===== src/rtl/kbd_ps2_matrix.sv =====
// kbd_ps2_matrix: PS/2 set-2 receiver that maintains the 64-bit Z88 key-down matrix (bit = col*8+row).
// Optional frame watchdog is built when KBD_PS2_TMO_EN is defined.
module kbd_ps2_matrix #(
  parameter int unsigned FILT_LEN = 8,
  parameter int unsigned TMO_BITS = 15
) (
  input  logic        mck,
  input  logic        rst,
  input  logic        ps2_clk,
  input  logic        ps2_dat,
  output logic [63:0] kbmat,
  output logic        scan_vld,
  output logic [7:0]  scan_code,
  output logic        frm_err
);

  localparam int unsigned FCW = $clog2(FILT_LEN + 1);

  typedef enum logic [1:0] {IDLE, DATA, PAR, STOP} state_e;

  // index 0 carries the PS/2 clock, index 1 the PS/2 data
  logic [1:0]     s1_q, s2_q;
  logic [1:0]     filt_q, filt_d;
  logic [FCW-1:0] fcnt_q [2];
  logic [FCW-1:0] fcnt_d [2];
  logic           fall_q, fall_d;
  logic           dat_c;

  state_e         state_q, state_d;
  logic [2:0]     bcnt_q, bcnt_d;
  logic [7:0]     shift_q, shift_d;
  logic           par_q, par_d;
  logic           vld_q, vld_d;
  logic           err_q, err_d;
  logic [7:0]     code_q, code_d;
  logic           tmo_hit_c;

  logic [63:0]    kbmat_q, kbmat_d;
  logic           ext_q, ext_d;
  logic           brk_q, brk_d;
  logic [6:0]     lk_c;

  // Fixed set-2 map: {ext, code} -> {hit, bit index}
  function automatic logic [6:0] rom_lookup(input logic ext, input logic [7:0] code);
    logic [6:0] r;
    r = '0;
    case ({ext, code})
      9'h03E: r = {1'b1, 6'd0};
      9'h03D: r = {1'b1, 6'd1};
      9'h031: r = {1'b1, 6'd2};
      9'h175: r = {1'b1, 6'd3};
      9'h035: r = {1'b1, 6'd4};
      9'h033: r = {1'b1, 6'd5};
      9'h05A: r = {1'b1, 6'd6};
      9'h066: r = {1'b1, 6'd7};
      9'h036: r = {1'b1, 6'd8};
      9'h02E: r = {1'b1, 6'd9};
      9'h032: r = {1'b1, 6'd10};
      9'h172: r = {1'b1, 6'd11};
      9'h02C: r = {1'b1, 6'd12};
      9'h034: r = {1'b1, 6'd13};
      9'h03C: r = {1'b1, 6'd14};
      9'h03B: r = {1'b1, 6'd15};
      9'h025: r = {1'b1, 6'd16};
      9'h026: r = {1'b1, 6'd17};
      9'h02A: r = {1'b1, 6'd18};
      9'h174: r = {1'b1, 6'd19};
      9'h02D: r = {1'b1, 6'd20};
      9'h02B: r = {1'b1, 6'd21};
      9'h043: r = {1'b1, 6'd22};
      9'h042: r = {1'b1, 6'd23};
      9'h01E: r = {1'b1, 6'd24};
      9'h016: r = {1'b1, 6'd25};
      9'h021: r = {1'b1, 6'd26};
      9'h03A: r = {1'b1, 6'd27};
      9'h024: r = {1'b1, 6'd28};
      9'h023: r = {1'b1, 6'd29};
      9'h044: r = {1'b1, 6'd30};
      9'h04B: r = {1'b1, 6'd31};
      9'h045: r = {1'b1, 6'd32};
      9'h046: r = {1'b1, 6'd33};
      9'h022: r = {1'b1, 6'd34};
      9'h041: r = {1'b1, 6'd35};
      9'h01D: r = {1'b1, 6'd36};
      9'h01B: r = {1'b1, 6'd37};
      9'h04D: r = {1'b1, 6'd38};
      9'h04C: r = {1'b1, 6'd39};
      9'h04E: r = {1'b1, 6'd40};
      9'h055: r = {1'b1, 6'd41};
      9'h01A: r = {1'b1, 6'd42};
      9'h049: r = {1'b1, 6'd43};
      9'h01C: r = {1'b1, 6'd44};
      9'h015: r = {1'b1, 6'd45};
      9'h054: r = {1'b1, 6'd46};
      9'h052: r = {1'b1, 6'd47};
      9'h05D: r = {1'b1, 6'd48};
      9'h05B: r = {1'b1, 6'd49};
      9'h04A: r = {1'b1, 6'd50};
      9'h00D: r = {1'b1, 6'd51};
      9'h076: r = {1'b1, 6'd52};
      9'h029: r = {1'b1, 6'd53};
      9'h012: r = {1'b1, 6'd54};
      9'h058: r = {1'b1, 6'd55};
      9'h00E: r = {1'b1, 6'd56};
      9'h059: r = {1'b1, 6'd57};
      9'h014: r = {1'b1, 6'd58};
      9'h16B: r = {1'b1, 6'd59};
      9'h011: r = {1'b1, 6'd60};
      9'h005: r = {1'b1, 6'd61};
      9'h006: r = {1'b1, 6'd62};
      9'h004: r = {1'b1, 6'd63};
      default: r = '0;
    endcase
    return r;
  endfunction

  // Glitch filter: a level is taken only after FILT_LEN consecutive differing samples
  always_comb begin
    filt_d = filt_q;
    for (int i = 0; i < 2; i++) begin
      fcnt_d[i] = '0;
      if (s2_q[i] != filt_q[i]) begin
        if (fcnt_q[i] == FCW'(FILT_LEN - 1)) filt_d[i] = s2_q[i];
        else fcnt_d[i] = fcnt_q[i] + FCW'(1);
      end
    end
    fall_d = filt_q[0] & ~filt_d[0];
  end

  always_ff @(posedge mck) begin
    if (rst) begin
      s1_q      <= 2'b11;
      s2_q      <= 2'b11;
      filt_q    <= 2'b11;
      fcnt_q[0] <= '0;
      fcnt_q[1] <= '0;
      fall_q    <= 1'b0;
    end else begin
      s1_q      <= {ps2_dat, ps2_clk};
      s2_q      <= s1_q;
      filt_q    <= filt_d;
      fcnt_q[0] <= fcnt_d[0];
      fcnt_q[1] <= fcnt_d[1];
      fall_q    <= fall_d;
    end
  end

  assign dat_c = filt_q[1];

`ifdef KBD_PS2_TMO_EN
  logic [TMO_BITS-1:0] tmo_q, tmo_d;

  // Watchdog restarts on every clock fall and only runs inside a frame
  always_comb begin
    tmo_d = '0;
    if ((state_q != IDLE) && !fall_q) tmo_d = tmo_q + TMO_BITS'(1);
  end

  assign tmo_hit_c = (state_q != IDLE) && !fall_q && (tmo_q == '1);

  always_ff @(posedge mck) begin
    if (rst) tmo_q <= '0;
    else     tmo_q <= tmo_d;
  end
`else
  logic tmo_unused_c;
  assign tmo_unused_c = TMO_BITS[0];
  assign tmo_hit_c    = 1'b0;
`endif

  // Frame receiver
  always_comb begin
    state_d = state_q;
    bcnt_d  = bcnt_q;
    shift_d = shift_q;
    par_d   = par_q;
    vld_d   = 1'b0;
    err_d   = 1'b0;
    code_d  = code_q;
    if (fall_q) begin
      case (state_q)
        IDLE: begin
          if (!dat_c) begin
            state_d = DATA;
            bcnt_d  = '0;
          end
        end
        DATA: begin
          shift_d = {dat_c, shift_q[7:1]};
          bcnt_d  = bcnt_q + 3'd1;
          if (bcnt_q == 3'd7) state_d = PAR;
        end
        PAR: begin
          par_d   = dat_c;
          state_d = STOP;
        end
        STOP: begin
          state_d = IDLE;
          if (dat_c && (^{shift_q, par_q})) begin
            vld_d  = 1'b1;
            code_d = shift_q;
          end else begin
            err_d = 1'b1;
          end
        end
        default: state_d = IDLE;
      endcase
    end else if (tmo_hit_c) begin
      state_d = IDLE;
      err_d   = 1'b1;
    end
  end

  always_ff @(posedge mck) begin
    if (rst) begin
      state_q <= IDLE;
      bcnt_q  <= '0;
      shift_q <= '0;
      par_q   <= 1'b0;
      vld_q   <= 1'b0;
      err_q   <= 1'b0;
      code_q  <= '0;
    end else begin
      state_q <= state_d;
      bcnt_q  <= bcnt_d;
      shift_q <= shift_d;
      par_q   <= par_d;
      vld_q   <= vld_d;
      err_q   <= err_d;
      code_q  <= code_d;
    end
  end

  // Scancode decoder: prefixes accumulate until a non-prefix byte consumes them
  always_comb begin
    kbmat_d = kbmat_q;
    ext_d   = ext_q;
    brk_d   = brk_q;
    lk_c    = rom_lookup(ext_q, code_q);
    if (tmo_hit_c) begin
      ext_d = 1'b0;
      brk_d = 1'b0;
    end else if (vld_q) begin
      case (code_q)
        8'hE0: ext_d = 1'b1;
        8'hF0: brk_d = 1'b1;
        8'hAA, 8'hFC, 8'h00, 8'hFF: begin
          kbmat_d = '0;
          ext_d   = 1'b0;
          brk_d   = 1'b0;
        end
        default: begin
          if (lk_c[6]) kbmat_d[lk_c[5:0]] = ~brk_q;
          ext_d = 1'b0;
          brk_d = 1'b0;
        end
      endcase
    end
  end

  always_ff @(posedge mck) begin
    if (rst) begin
      kbmat_q <= '0;
      ext_q   <= 1'b0;
      brk_q   <= 1'b0;
    end else begin
      kbmat_q <= kbmat_d;
      ext_q   <= ext_d;
      brk_q   <= brk_d;
    end
  end

  assign kbmat     = kbmat_q;
  assign scan_vld  = vld_q;
  assign scan_code = code_q;
  assign frm_err   = err_q;

endmodule

===== config.mk =====
export PLATFORM = asap7
export DESIGN_NAME = kbd_ps2_matrix
export DESIGN_NICKNAME = d
export VERILOG_FILES = /design/src/rtl/kbd_ps2_matrix.sv
export SDC_FILE = /design/constraint.sdc
export NUM_CORES = 1
export LEC_CHECK = 0
export BUFFER_PORTS_ARGS = -buffer_cell BUFx2_ASAP7_75t_R
export CELL_PAD_IN_SITES_DETAIL_PLACEMENT = 1
export CELL_PAD_IN_SITES_GLOBAL_PLACEMENT = 2
export CORE_MARGIN = 1.5
export CORE_UTILIZATION = 34
export CORNER = BC
export DETAILED_ROUTE_END_ITERATION = 10
export HOLD_SLACK_MARGIN = 2.0
export PLACE_DENSITY_LB_ADDON = 0.1
export SYNTH_ARGS = -nofsm -noshare
export SYNTH_HDL_FRONTEND = slang
export SYNTH_SLANG_ARGS = --single-unit
export TNS_END_PERCENT = 5

===== constraint.sdc =====
# times in ps, capacitances in fF
create_clock -name mck -period 288 [get_ports mck]
set_input_delay 14.4 -clock mck [delete_from_list [all_inputs] [get_ports mck]]
set_output_delay 14.4 -clock mck [all_outputs]
set_load 0.5 [all_outputs]

==> results of run 1 <==
## kinds of logic (layout without fill, tap and decap cells)
group,count (synthesis),after routing,synth area share
and+or+nand+nor,234,234,0.250
AOI/OAI and AO/OA,210,210,0.261
xor gates and xnor gates,13,13,0.0236
buffers and inverters,168,266,0.118
DFF,105,105,0.347
## final timing paths
path                start   endpoint  slack, ps  cells past startpoint
max          scan_code[2]  kbmat[14]          4                     11
min                   rst  filt_q[1]          4                      3
max reg2reg  scan_code[2]  kbmat[14]          4                     11
min reg2reg       s1_q[0]    s2_q[0]         32                      1
## cells in the final DEF, fill, tap and decap left out, types with 10 or more instances in the layout
| cell | n |
|---|---|
| INVx1 | 87 |
| BUFx3 | 55 |
| OA21x2 | 19 |
| AND4x1 | 17 |
| NOR2x1 | 16 |
| AND3x1 | 70 |
| OR3x1 | 10 |
| BUFx6f | 13 |
| NAND2x1 | 53 |
| OAI21x1 | 26 |
| AO32x1 | 55 |
| AO21x1 | 67 |
| AND2x2 | 32 |
| OA211x2 | 23 |
| BUFx2 | 85 |
| DFFHQNx1 | 102 |
## repair_timing
action | CTS | global route
hold buffers | 8 | 0
setup buffers | 1 | 6
hold endpoints to repair | 9 | 0
pin swaps | 0 | 3
setup endpoints to repair | 26 | 50
resized for setup | 0 | 10
## per-layer routing
layer | routed length, um | share of wire | global-route usage
M4 | 149 | 0.062 | 0.0226
M2 | 1010 | 0.42 | 0.182
M6 | 0 | 0 | 0
M5 | 46 | 0.019 | 0.0143
M3 | 1200 | 0.50 | 0.164
M7 | 0 | 0 | 0
## registers in the layout (all words and copies together) (netlist names)
signal / count
fcnt_q: 8
kbmat: 64
shift_q: 8
bcnt_q: 3
brk_q: 1
scan_code: 8
scan_vld: 1
state_q: 2
filt_q: 2
par_q: 1
ext_q: 1
s1_q: 2
frm_err: 1
fall_q: 1
s2_q: 2
## report_power, final
part           internal [mW]  switching (mW)
sequential             0.546        0.000977
clock                  0.124           0.231
combinational        0.00812          0.0158
total                  0.679           0.247
## critical path, stage by stage (launching register included)
cell	delay (ps)
DFFHQNx1	48
BUFx3	18
NOR2x1	14
BUFx3	18
AND3x1	16
AND2x2	19
OR5x1	33
OR4x1	27
OA31x2	20
AND3x2	19
BUFx6f	17
AO32x1	27
## area by class of cell
class | count | area share
flip-flops and latches | 105 | 0.302
multi-input cells | 457 | 0.466
well taps | 118 | 0.0339
clock inverters | 6 | 0.0116
inverters | 95 | 0.0428
clock buffers | 10 | 0.0113
repair buffers | 155 | 0.133
## through the flow
| stage | hold slack [ps] | total power, mW | util | cell area [um2] |
|---|---|---|---|---|
| finish | 3.85 | 0.926 | 0.396 | 102 |
| global route | 3.60 | 0.949 | 0.396 | 102 |
| CTS | 3.96 | 0.933 | 0.393 | 101 |
| detailed placement | 30.7 | 0.592 | 0.381 | 97.7 |
| global placement | 30.6 | 0.592 | 0.381 | 97.7 |
| floorplan | 19.0 | 0.589 | - | 88.3 |
==> impl_results.md, run 1 <==
- Clock Latency Late Sink: 53 ps
- Sink Count: between 100 and 150
- Die Wd: between 15 and 20 um
- Nets@finish: 827
- Layout Cells excl Fill: ~950
- Ys async rst share: 0
- F_max: 3520 MHz
- Max-slew headroom: 0.665
- Routability cong.: 0.531
- Root Buffer: BUFx4
- CTS tree: built
- Layout area overhead: 15.0%
- Setup TNS: 0 ps
- WS Path Type: register to register
- Vias in the first global route: 6662
- #FFs+latches synth: 105
- Clock buffer count from CTS: 9
- DRC: 0
- # fillers: 1600
- Most area-consuming cells after synthesis: DFFHQNx1 (35%), AO32x1 (7.3%), AND3x1 (7.0%)
- Area of the multi-input gates: 47.3 um2
- Crit path arrival time: 335 ps
- Share of cells above drive strength 1: 0.354
- CP Capture Type: register
- Vias per inst: 7.55
- Total of max-cap violations: 0
- Largest net degree at the start of global routing: 73
- First-pass DRT Iterations: 3
- CTS max path bufs: 2
- Setup Viol. Count Final: 0
- Slew @ Worst Pin: between 100 and 150 ps
- # IOs: 78
- Synth unique cells: 37
- Initial DRC Count: 210
- FP Rows: 59
- Initial Utilization: 0.345
- GRT Util Overall: 0.0792
- Power per cell area: 9120 nW/um2
- Area of the die: 366 um2
- Maximum VDD drop: 2.77 mV
- CP Launch Type: register
- Crit share post-route: 0.987
- Routed WL: around 2400 um
- Final WS setup: 3.85 ps
- Critical Path RT: 339 ps
- Max-slew violations: 0
- Ant. Diodes: 0
- Core area: 256 um2
- Most frequent cell after synthesis: DFFHQNx1
- H-tree Lvls: 3
- Register Area: 30.7 um2
- Pre-CTS setup slack: -4.85 ps
- LEAKAGE: 73.8 nW
- Cell Area, Synth: 88.3 um2
- Die Height: 19.1 um
- Congestion Overflow GR: 0
- WL per Instance: 2.54 um
- Cells after Synth: 730
- Crit-path max FO: 20
- Clock Skew: 4.89 ps
- Hold Crit Class: input pin to register
- Final hold violation count: 0
- Vias: 7146
- Top-area cell type share of the netlist area: 0.347
- # port buffers: slightly below 80
- Yosys warnings: 1
- Placed insts: 915
- Detail Placement HPWL: 1750 um
- Final ANT Viol Nets: 0
- Avg Cell Area, Syn: roughly 0.12 um2
- Synth cell count leaders: DFFHQNx1 (105), INVx1 (88), AND3x1 (71), AO21x1 (67), AO32x1 (55)
- Reg clk slew, reported paths: 27 ps
- Global-route wire length before repair: 3730 um
- Shortest clock period the worst path allows after layout: 284 ps
- RSZ-0062 raised after global routing: true
- Outcome: complete, no violations
- Register area share after synthesis: 0.347
- Main flop type after synthesis: DFFHQNx1
- Syn Nets: 734
- Cell taking the most area after synthesis: DFFHQNx1
Note: power is estimated with default switching activity, not from simulation.
==> inputs of run 2 (changes only) <==
==> constraint.sdc (replaced) <==
# times in ps, capacitances in fF
create_clock -name mck -period 288 [get_ports mck]
set_input_delay 0 -clock mck [delete_from_list [all_inputs] [get_ports mck]]
set_output_delay 0 -clock mck [all_outputs]
set_load 0.5 [all_outputs]
==> impl_results.md, run 2 (synthesized netlist as in run 1, its figures left out) <==
- Shortest clock period the worst path allows after layout: 281 ps (-3.12 ps)
- Routed WL: 2400 um (about the same)
- CP Capture Type: register
- Die Wd: 19.1 um (unchanged)
- First-pass DRT Iterations: 4 (+1)
- Clock Skew: 4.90 ps (+0.0118 ps)
- Critical Path RT: 339 ps (about the same)
- Total power: 0.949 mW (+2.4%)
- Routability cong.: 0.532 (+0.11%)
- Largest net degree at the start of global routing: 71 (-2.7%)
- Max reg flops: 64 (unchanged)
- Switching power: 0.249 mW (+0.56%)
- Final ANT Viol Nets: 0 (unchanged)
- Placed insts: 908 (-0.77%)
- DR WL M4: 116 um (-22%)
- H-tree Lvls: 3 (unchanged)
- Layout area overhead: 15.0% (about the same)
- Flop pwr share: 0.577 (-0.014)
- Crit path arrival time: 332 ps (-4 ps)
- Clock buffer count from CTS: 9 (unchanged)
- Total of max-cap violations: 0 (unchanged)
- Detail Placement HPWL: 1710 um (-2.3%)
- Clock Power Share: 0.399 (+0.016)
- Nets@finish: 827 (unchanged)
- CTS max path bufs: 2 (unchanged)
- Global-route wire length before repair: 3660 um (-1.9%)
- Core area: 256 um2 (unchanged)
- WL per Instance: 2.54 um (about the same)
- Crit-path max FO: 25 (+25%)
- CP Launch Type: register
- CTS tree: built
- Area of the multi-input gates: 47.5 um2 (+0.43%)
- Maximum VDD drop: 4.22 mV (+52%)
- Initial DRC Count: 200 (-4.8%)
- GRT Util Overall: 0.0773 (-0.00189)
- FP Rows: 59 (unchanged)
- Initial Utilization: 0.345 (unchanged)
- Max Used Layer: M5
- Sw Share: 0.262 (-0.00485)
- Vias: 7208 (+0.87%)
- Outcome: complete, no violations
- Worst-path cell chain: BUFx3, XNOR2x2, INVx1, AO33x2, AO22x1, OR4x1, OA31x2, AND3x2, BUFx6f, AO32x1
- Area of the die: 366 um2 (unchanged)
- Layout Cells excl Fill: 946 (unchanged)
- Congestion Overflow GR: 0 (unchanged)
- Pre-CTS setup slack: -6.56 ps (-1.71 ps)
- Power per cell area: 9340 nW/um2 (+2.4%)
- Die Height: 19.1 um (unchanged)
- Clock Latency Late Sink: 53 ps (about the same)
- F_max: 3560 MHz (+1.1%)
- Max incr delay on CP: 60 ps (+12 ps)
- LEAKAGE: 73.5 nW (-0.51%)
- Vias in the first global route: 6634 (-0.42%)
- # fillers: 1607 (+0.44%)
- Register Area: 30.6 um2 (about the same)
- Reg clk slew, reported paths: 29 ps (+2 ps)
- WS Path Type: register to register
- Root Buffer: BUFx4
- Combinational share of power: 0.025 (about the same)
- Hold Crit Class: input pin to register
- Slew @ Worst Pin: 147 ps (+39.9 ps)
- Commonest non-fill, non-tap cell in the layout: DFFHQNx1
- Crit share post-route: 0.976 (-0.0108)
- Setup Viol. Count Final: 0 (unchanged)
- Final WS setup: 6.97 ps (+3.12 ps)
- Share of cells above drive strength 1: 0.356 (+0.00242)
- M2 wire length: 1020 um (+0.30%)
- Internal power: 0.700 mW (+3.1%)
- # port buffers: 77 (unchanged)
- Worst path slowest cell: DFFHQNx2
- Sink Count: 105 (unchanged)
- Max-slew violations: 0 (unchanged)
- Max-slew headroom: 0.540 (-0.125)
- Vias per inst: 7.62 (+0.87%)
- Highest-count cells in the layout ignoring fill and taps: DFFHQNx1 (103), BUFx2 (90), INVx1 (87), AND3x1 (68), AO21x1 (67)
- Ant. Diodes: 0 (unchanged)
- # IOs: 78 (unchanged)
- M3 routed WL: 1220 um (+2.2%)
- DRC: 0 (unchanged)
- Final hold violation count: 0 (unchanged)
[run 2: cell count changes in the layout (fill, tap and decap cells not counted), moves of 2 or more]
cell / delta
AND3x2: +2
AND3x1: -2
BUFx2: +5
INVx5: +2
BUFx3: -5
[run 2: metal layers]
metal	global-route usage	up-vias
M5	0.0164	0
M4	0.0152	55
M2	0.177	4069
M7	0	-
M1	-	2764
M6	0	0
M3	0.164	320
[run 2: final timing paths]
kind           startpoint         to  slack [ps]  depth (start not counted)
max          scan_code[1]  kbmat[36]           7                         10
max reg2reg  scan_code[1]  kbmat[36]           7                         10
min               ps2_clk    s1_q[0]           5                          6
min reg2reg       s1_q[0]    s2_q[0]          31                          1
[run 2: critical path, delay by kind of cell (launching register included)]
family | cells | cell delay [ps]
AO/OA/AOI/OAI | 4 | 94
AND/OR/NAND/NOR | 2 | 45
XOR/XNOR | 1 | 24
flip-flops | 1 | 60
buffers and inverters | 3 | 50
[run 2: power groups by stage]
| stage | combinational, mW | sequential (mW) | clock [mW] |
|---|---|---|---|
| CTS | 0.0233 | 0.547 | 0.386 |
| detailed placement | 0.0198 | 0.570 | 0 |
| finish | 0.0233 | 0.547 | 0.378 |
| global placement | 0.0196 | 0.570 | 0 |
| global route | 0.0244 | 0.548 | 0.399 |
| floorplan | 0.0188 | 0.570 | 0 |
[run 2: layout make-up]
class	count	area share
multi-input combinational	457	0.468
tap	118	0.0339
clock inverter	6	0.0115
timing repair buffer	155	0.129
sequential	105	0.302
clock buffer	10	0.0134
inverter	95	0.0428
[run 2: metrics by stage]
step                 util  instance area (um2)  setup TNS (ps)  hold WS, ps
floorplan               -                 88.3               0         4.55
global placement    0.378                 96.9           -85.8         16.2
detailed placement  0.378                 96.9            -203         16.2
CTS                 0.392                  101               0         2.92
global route        0.396                  102           -1.29         2.79
finish              0.396                  102               0         4.80
[run 2: repair_timing]
action | in CTS | in global routing
pin swaps | 0 | 1
setup buffers | 2 | 7
hold endpoints to repair | 14 | 0
endpoints found under the setup margin | 38 | 45
resized for setup | 0 | 11
hold buffers | 13 | 0
==> inputs of run 3 (changes only) <==
--- a/config.mk
+++ b/config.mk
@@ -13,7 +13,7 @@
 export CORNER = BC
 export DETAILED_ROUTE_END_ITERATION = 10
 export HOLD_SLACK_MARGIN = 2.0
-export PLACE_DENSITY_LB_ADDON = 0.1
+export PLACE_DENSITY_LB_ADDON = 0.15
 export SYNTH_ARGS = -nofsm -noshare
 export SYNTH_HDL_FRONTEND = slang
 export SYNTH_SLANG_ARGS = --single-unit
==> impl_results.md, run 3 (synthesized netlist as in run 1, its figures left out) <==
- Vias in the first global route: 6776 (+2.1%)
- # fillers: 1649 (+2.6%)
- Largest net degree at the start of global routing: 44 (-38%)
- Flop pwr share: 0.565 (-0.012)
- Slew @ Worst Pin: 121 ps (-25.9 ps)
- Max incr delay on CP: 54 ps (-5 ps)
- Final hold violation count: 0 (unchanged)
- H-tree Lvls: 3 (unchanged)
- Global-route wire length before repair: 3680 um (+0.63%)
- Max reg flops: 64 (unchanged)
- Pre-CTS setup slack: 0.629 ps (+7.19 ps)
- Placed standard-cell area: 98.1 um2 (+1.2%)
- Highest-count cells in the layout ignoring fill and taps: DFFHQNx1 (102), BUFx2 (91), INVx1 (87), AND3x1 (69), AO21x1 (67)
- Reg clk slew, reported paths: 28 ps (about the same)
- Critical Path RT: 341 ps (+2 ps)
- Finished layout cell area: 103 um2 (+1.2%)
- Congestion Overflow GR: 0 (unchanged)
- Initial DRC Count: 176 (-12%)
- CTS tree: built
- GR Util M3: 0.164 (+0.000405)
- Sink Count: 105 (unchanged)
- Clock buffer count from CTS: 9 (unchanged)
- # port buffers: 77 (unchanged)
- Root Buffer: BUFx4
- Clock Power Share: 0.410 (+0.011)
- CP Launch Type: register
- Outcome: complete, no violations
- Max-slew violations: 0 (unchanged)
- Clock Latency Late Sink: 53 ps (about the same)
- Max-slew headroom: 0.621 (+0.0809)
- CP dominant cell by count: BUFx6f
- Total of max-cap violations: 0 (unchanged)
- Internal power: 0.722 mW (+3.1%)
- Worst path slowest cell: DFFHQNx2
- Layout area overhead: 16.4%
- Ant. Diodes: 0 (unchanged)
- Shortest clock period the worst path allows after layout: 282 ps (+1.33 ps)
- Routed WL: 2400 um (about the same)
- Final WS setup: 5.64 ps (-1.33 ps)
- LEAKAGE: 75.0 nW (+2.2%)
- Combinational share of power: 0.025 (about the same)
- Worst-path cell chain: BUFx6f, AND3x1, AND5x1, AO21x1, OR5x1, OR4x1, OA31x2, AND3x2, BUFx6f, AO32x1
- Nets@finish: 838 (+1.3%)
- Die Wd: 19.1 um (unchanged)
- Crit share post-route: 0.980 (+0.00461)
- CP Capture Type: register
- Die Height: 19.1 um (unchanged)
- M2 usage: 0.178 (+0.00121)
- Sw Share: 0.255 (-0.00749)
- GR peak layer: M2
- CTS max path bufs: 2 (unchanged)
- FP Rows: 59 (unchanged)
- Commonest non-fill, non-tap cell in the layout: DFFHQNx1
- Vias: 7185 (-0.32%)
- Power per cell area: 9430 nW/um2 (+0.88%)
- Crit-path max FO: 24 (-4.0%)
- Switching power: 0.247 mW (-0.81%)
- First-pass DRT Iterations: 6 (+2)
- Setup Viol. Count Final: 0 (unchanged)
- F_max: 3540 MHz (-0.47%)
- GR Layer Usage M4: 0.0179 (+0.00266)
- Final ANT Viol Nets: 0 (unchanged)
- Initial Utilization: 0.345 (unchanged)
- GRT Util Overall: 0.0777 (+0.000340)
- WS Path Type: register to register
- Maximum VDD drop: 2.87 mV (-32%)
- Vias per inst: 7.51 (-1.5%)
- DRC: 0 (unchanged)
- Routability cong.: 0.542 (+2.0%)
- Detail Placement HPWL: 1740 um (+1.8%)
- Crit path arrival time: 335 ps (+3 ps)
- WL per Instance: 2.51 um (-1.2%)
- Area of the die: 366 um2 (unchanged)
- Clock Skew: 4.70 ps (-0.194 ps)
- Share of cells above drive strength 1: 0.365 (+0.00844)
- Core area: 256 um2 (unchanged)
- # IOs: 78 (unchanged)
- Hold Crit Class: input pin to register
[run 3: power by group through the flow]
stage                     sequential (mW)  combinational, mW  clock, mW
after floorplan                     0.570             0.0188          0
after global placement              0.570             0.0203          0
after detailed placement            0.570             0.0206          0
after CTS                           0.547             0.0242      0.402
after global routing                0.548             0.0254      0.416
final                               0.547             0.0241      0.397
[run 3: area by class of cell]
class	count	area, um2	share of cell area
repair buffers	166	14.1	0.137
inverters	95	4.36	0.0424
clock inverters	5	1.09	0.0106
multi-input cells	457	47.6	0.463
well taps	118	3.44	0.0335
clock buffers	11	1.59	0.0155
flip-flops and latches	105	30.7	0.298
[run 3: per-layer routing]
layer,wire (um),vias up
M5,40,0
M1,-,2786
M6,0,0
M4,137,53
M7,0,-
M3,1230,287
M2,995,4059
[run 3: path summary, 6_finish.rpt]
check	from	to	slack (ps)	cells after the start
max reg2reg	scan_code[1]	kbmat[14]	6	10
max	scan_code[1]	kbmat[14]	6	10
min reg2reg	s1_q[0]	s2_q[0]	32	1
min	ps2_dat	s1_q[1]	5	6
[run 3: critical path, delay by kind of cell, from the launching register on]
family / cells / cell delay (ps)
AND/OR/NAND/NOR: 5 / 117
buffers and inverters: 2 / 35
AO/OA/AOI/OAI: 3 / 66
flip-flops: 1 / 54
[run 3: what timing repair did]
item | CTS | global route
endpoints found under the hold margin | 14 | 0
setup buffers | 0 | 6
endpoints found under the setup margin | 0 | 32
hold buffers | 13 | 0
resized for setup | 0 | 13
[run 3: per-stage QoR]
stage | total power, mW | hold slack (ps) | util | TNS, ps | std cells
5_1_grt | 0.989 | 3.03 | 0.401 | -0.450 | 957
3_3_place_gp | 0.590 | 16.2 | 0.383 | 0 | 921
4_1_cts | 0.973 | 3.01 | 0.397 | 0 | 950
3_5_place_dp | 0.590 | 16.2 | 0.383 | 0 | 921
2_1_floorplan | 0.589 | 4.55 | - | 0 | 730
6_report | 0.969 | 5.44 | 0.401 | 0 | 957
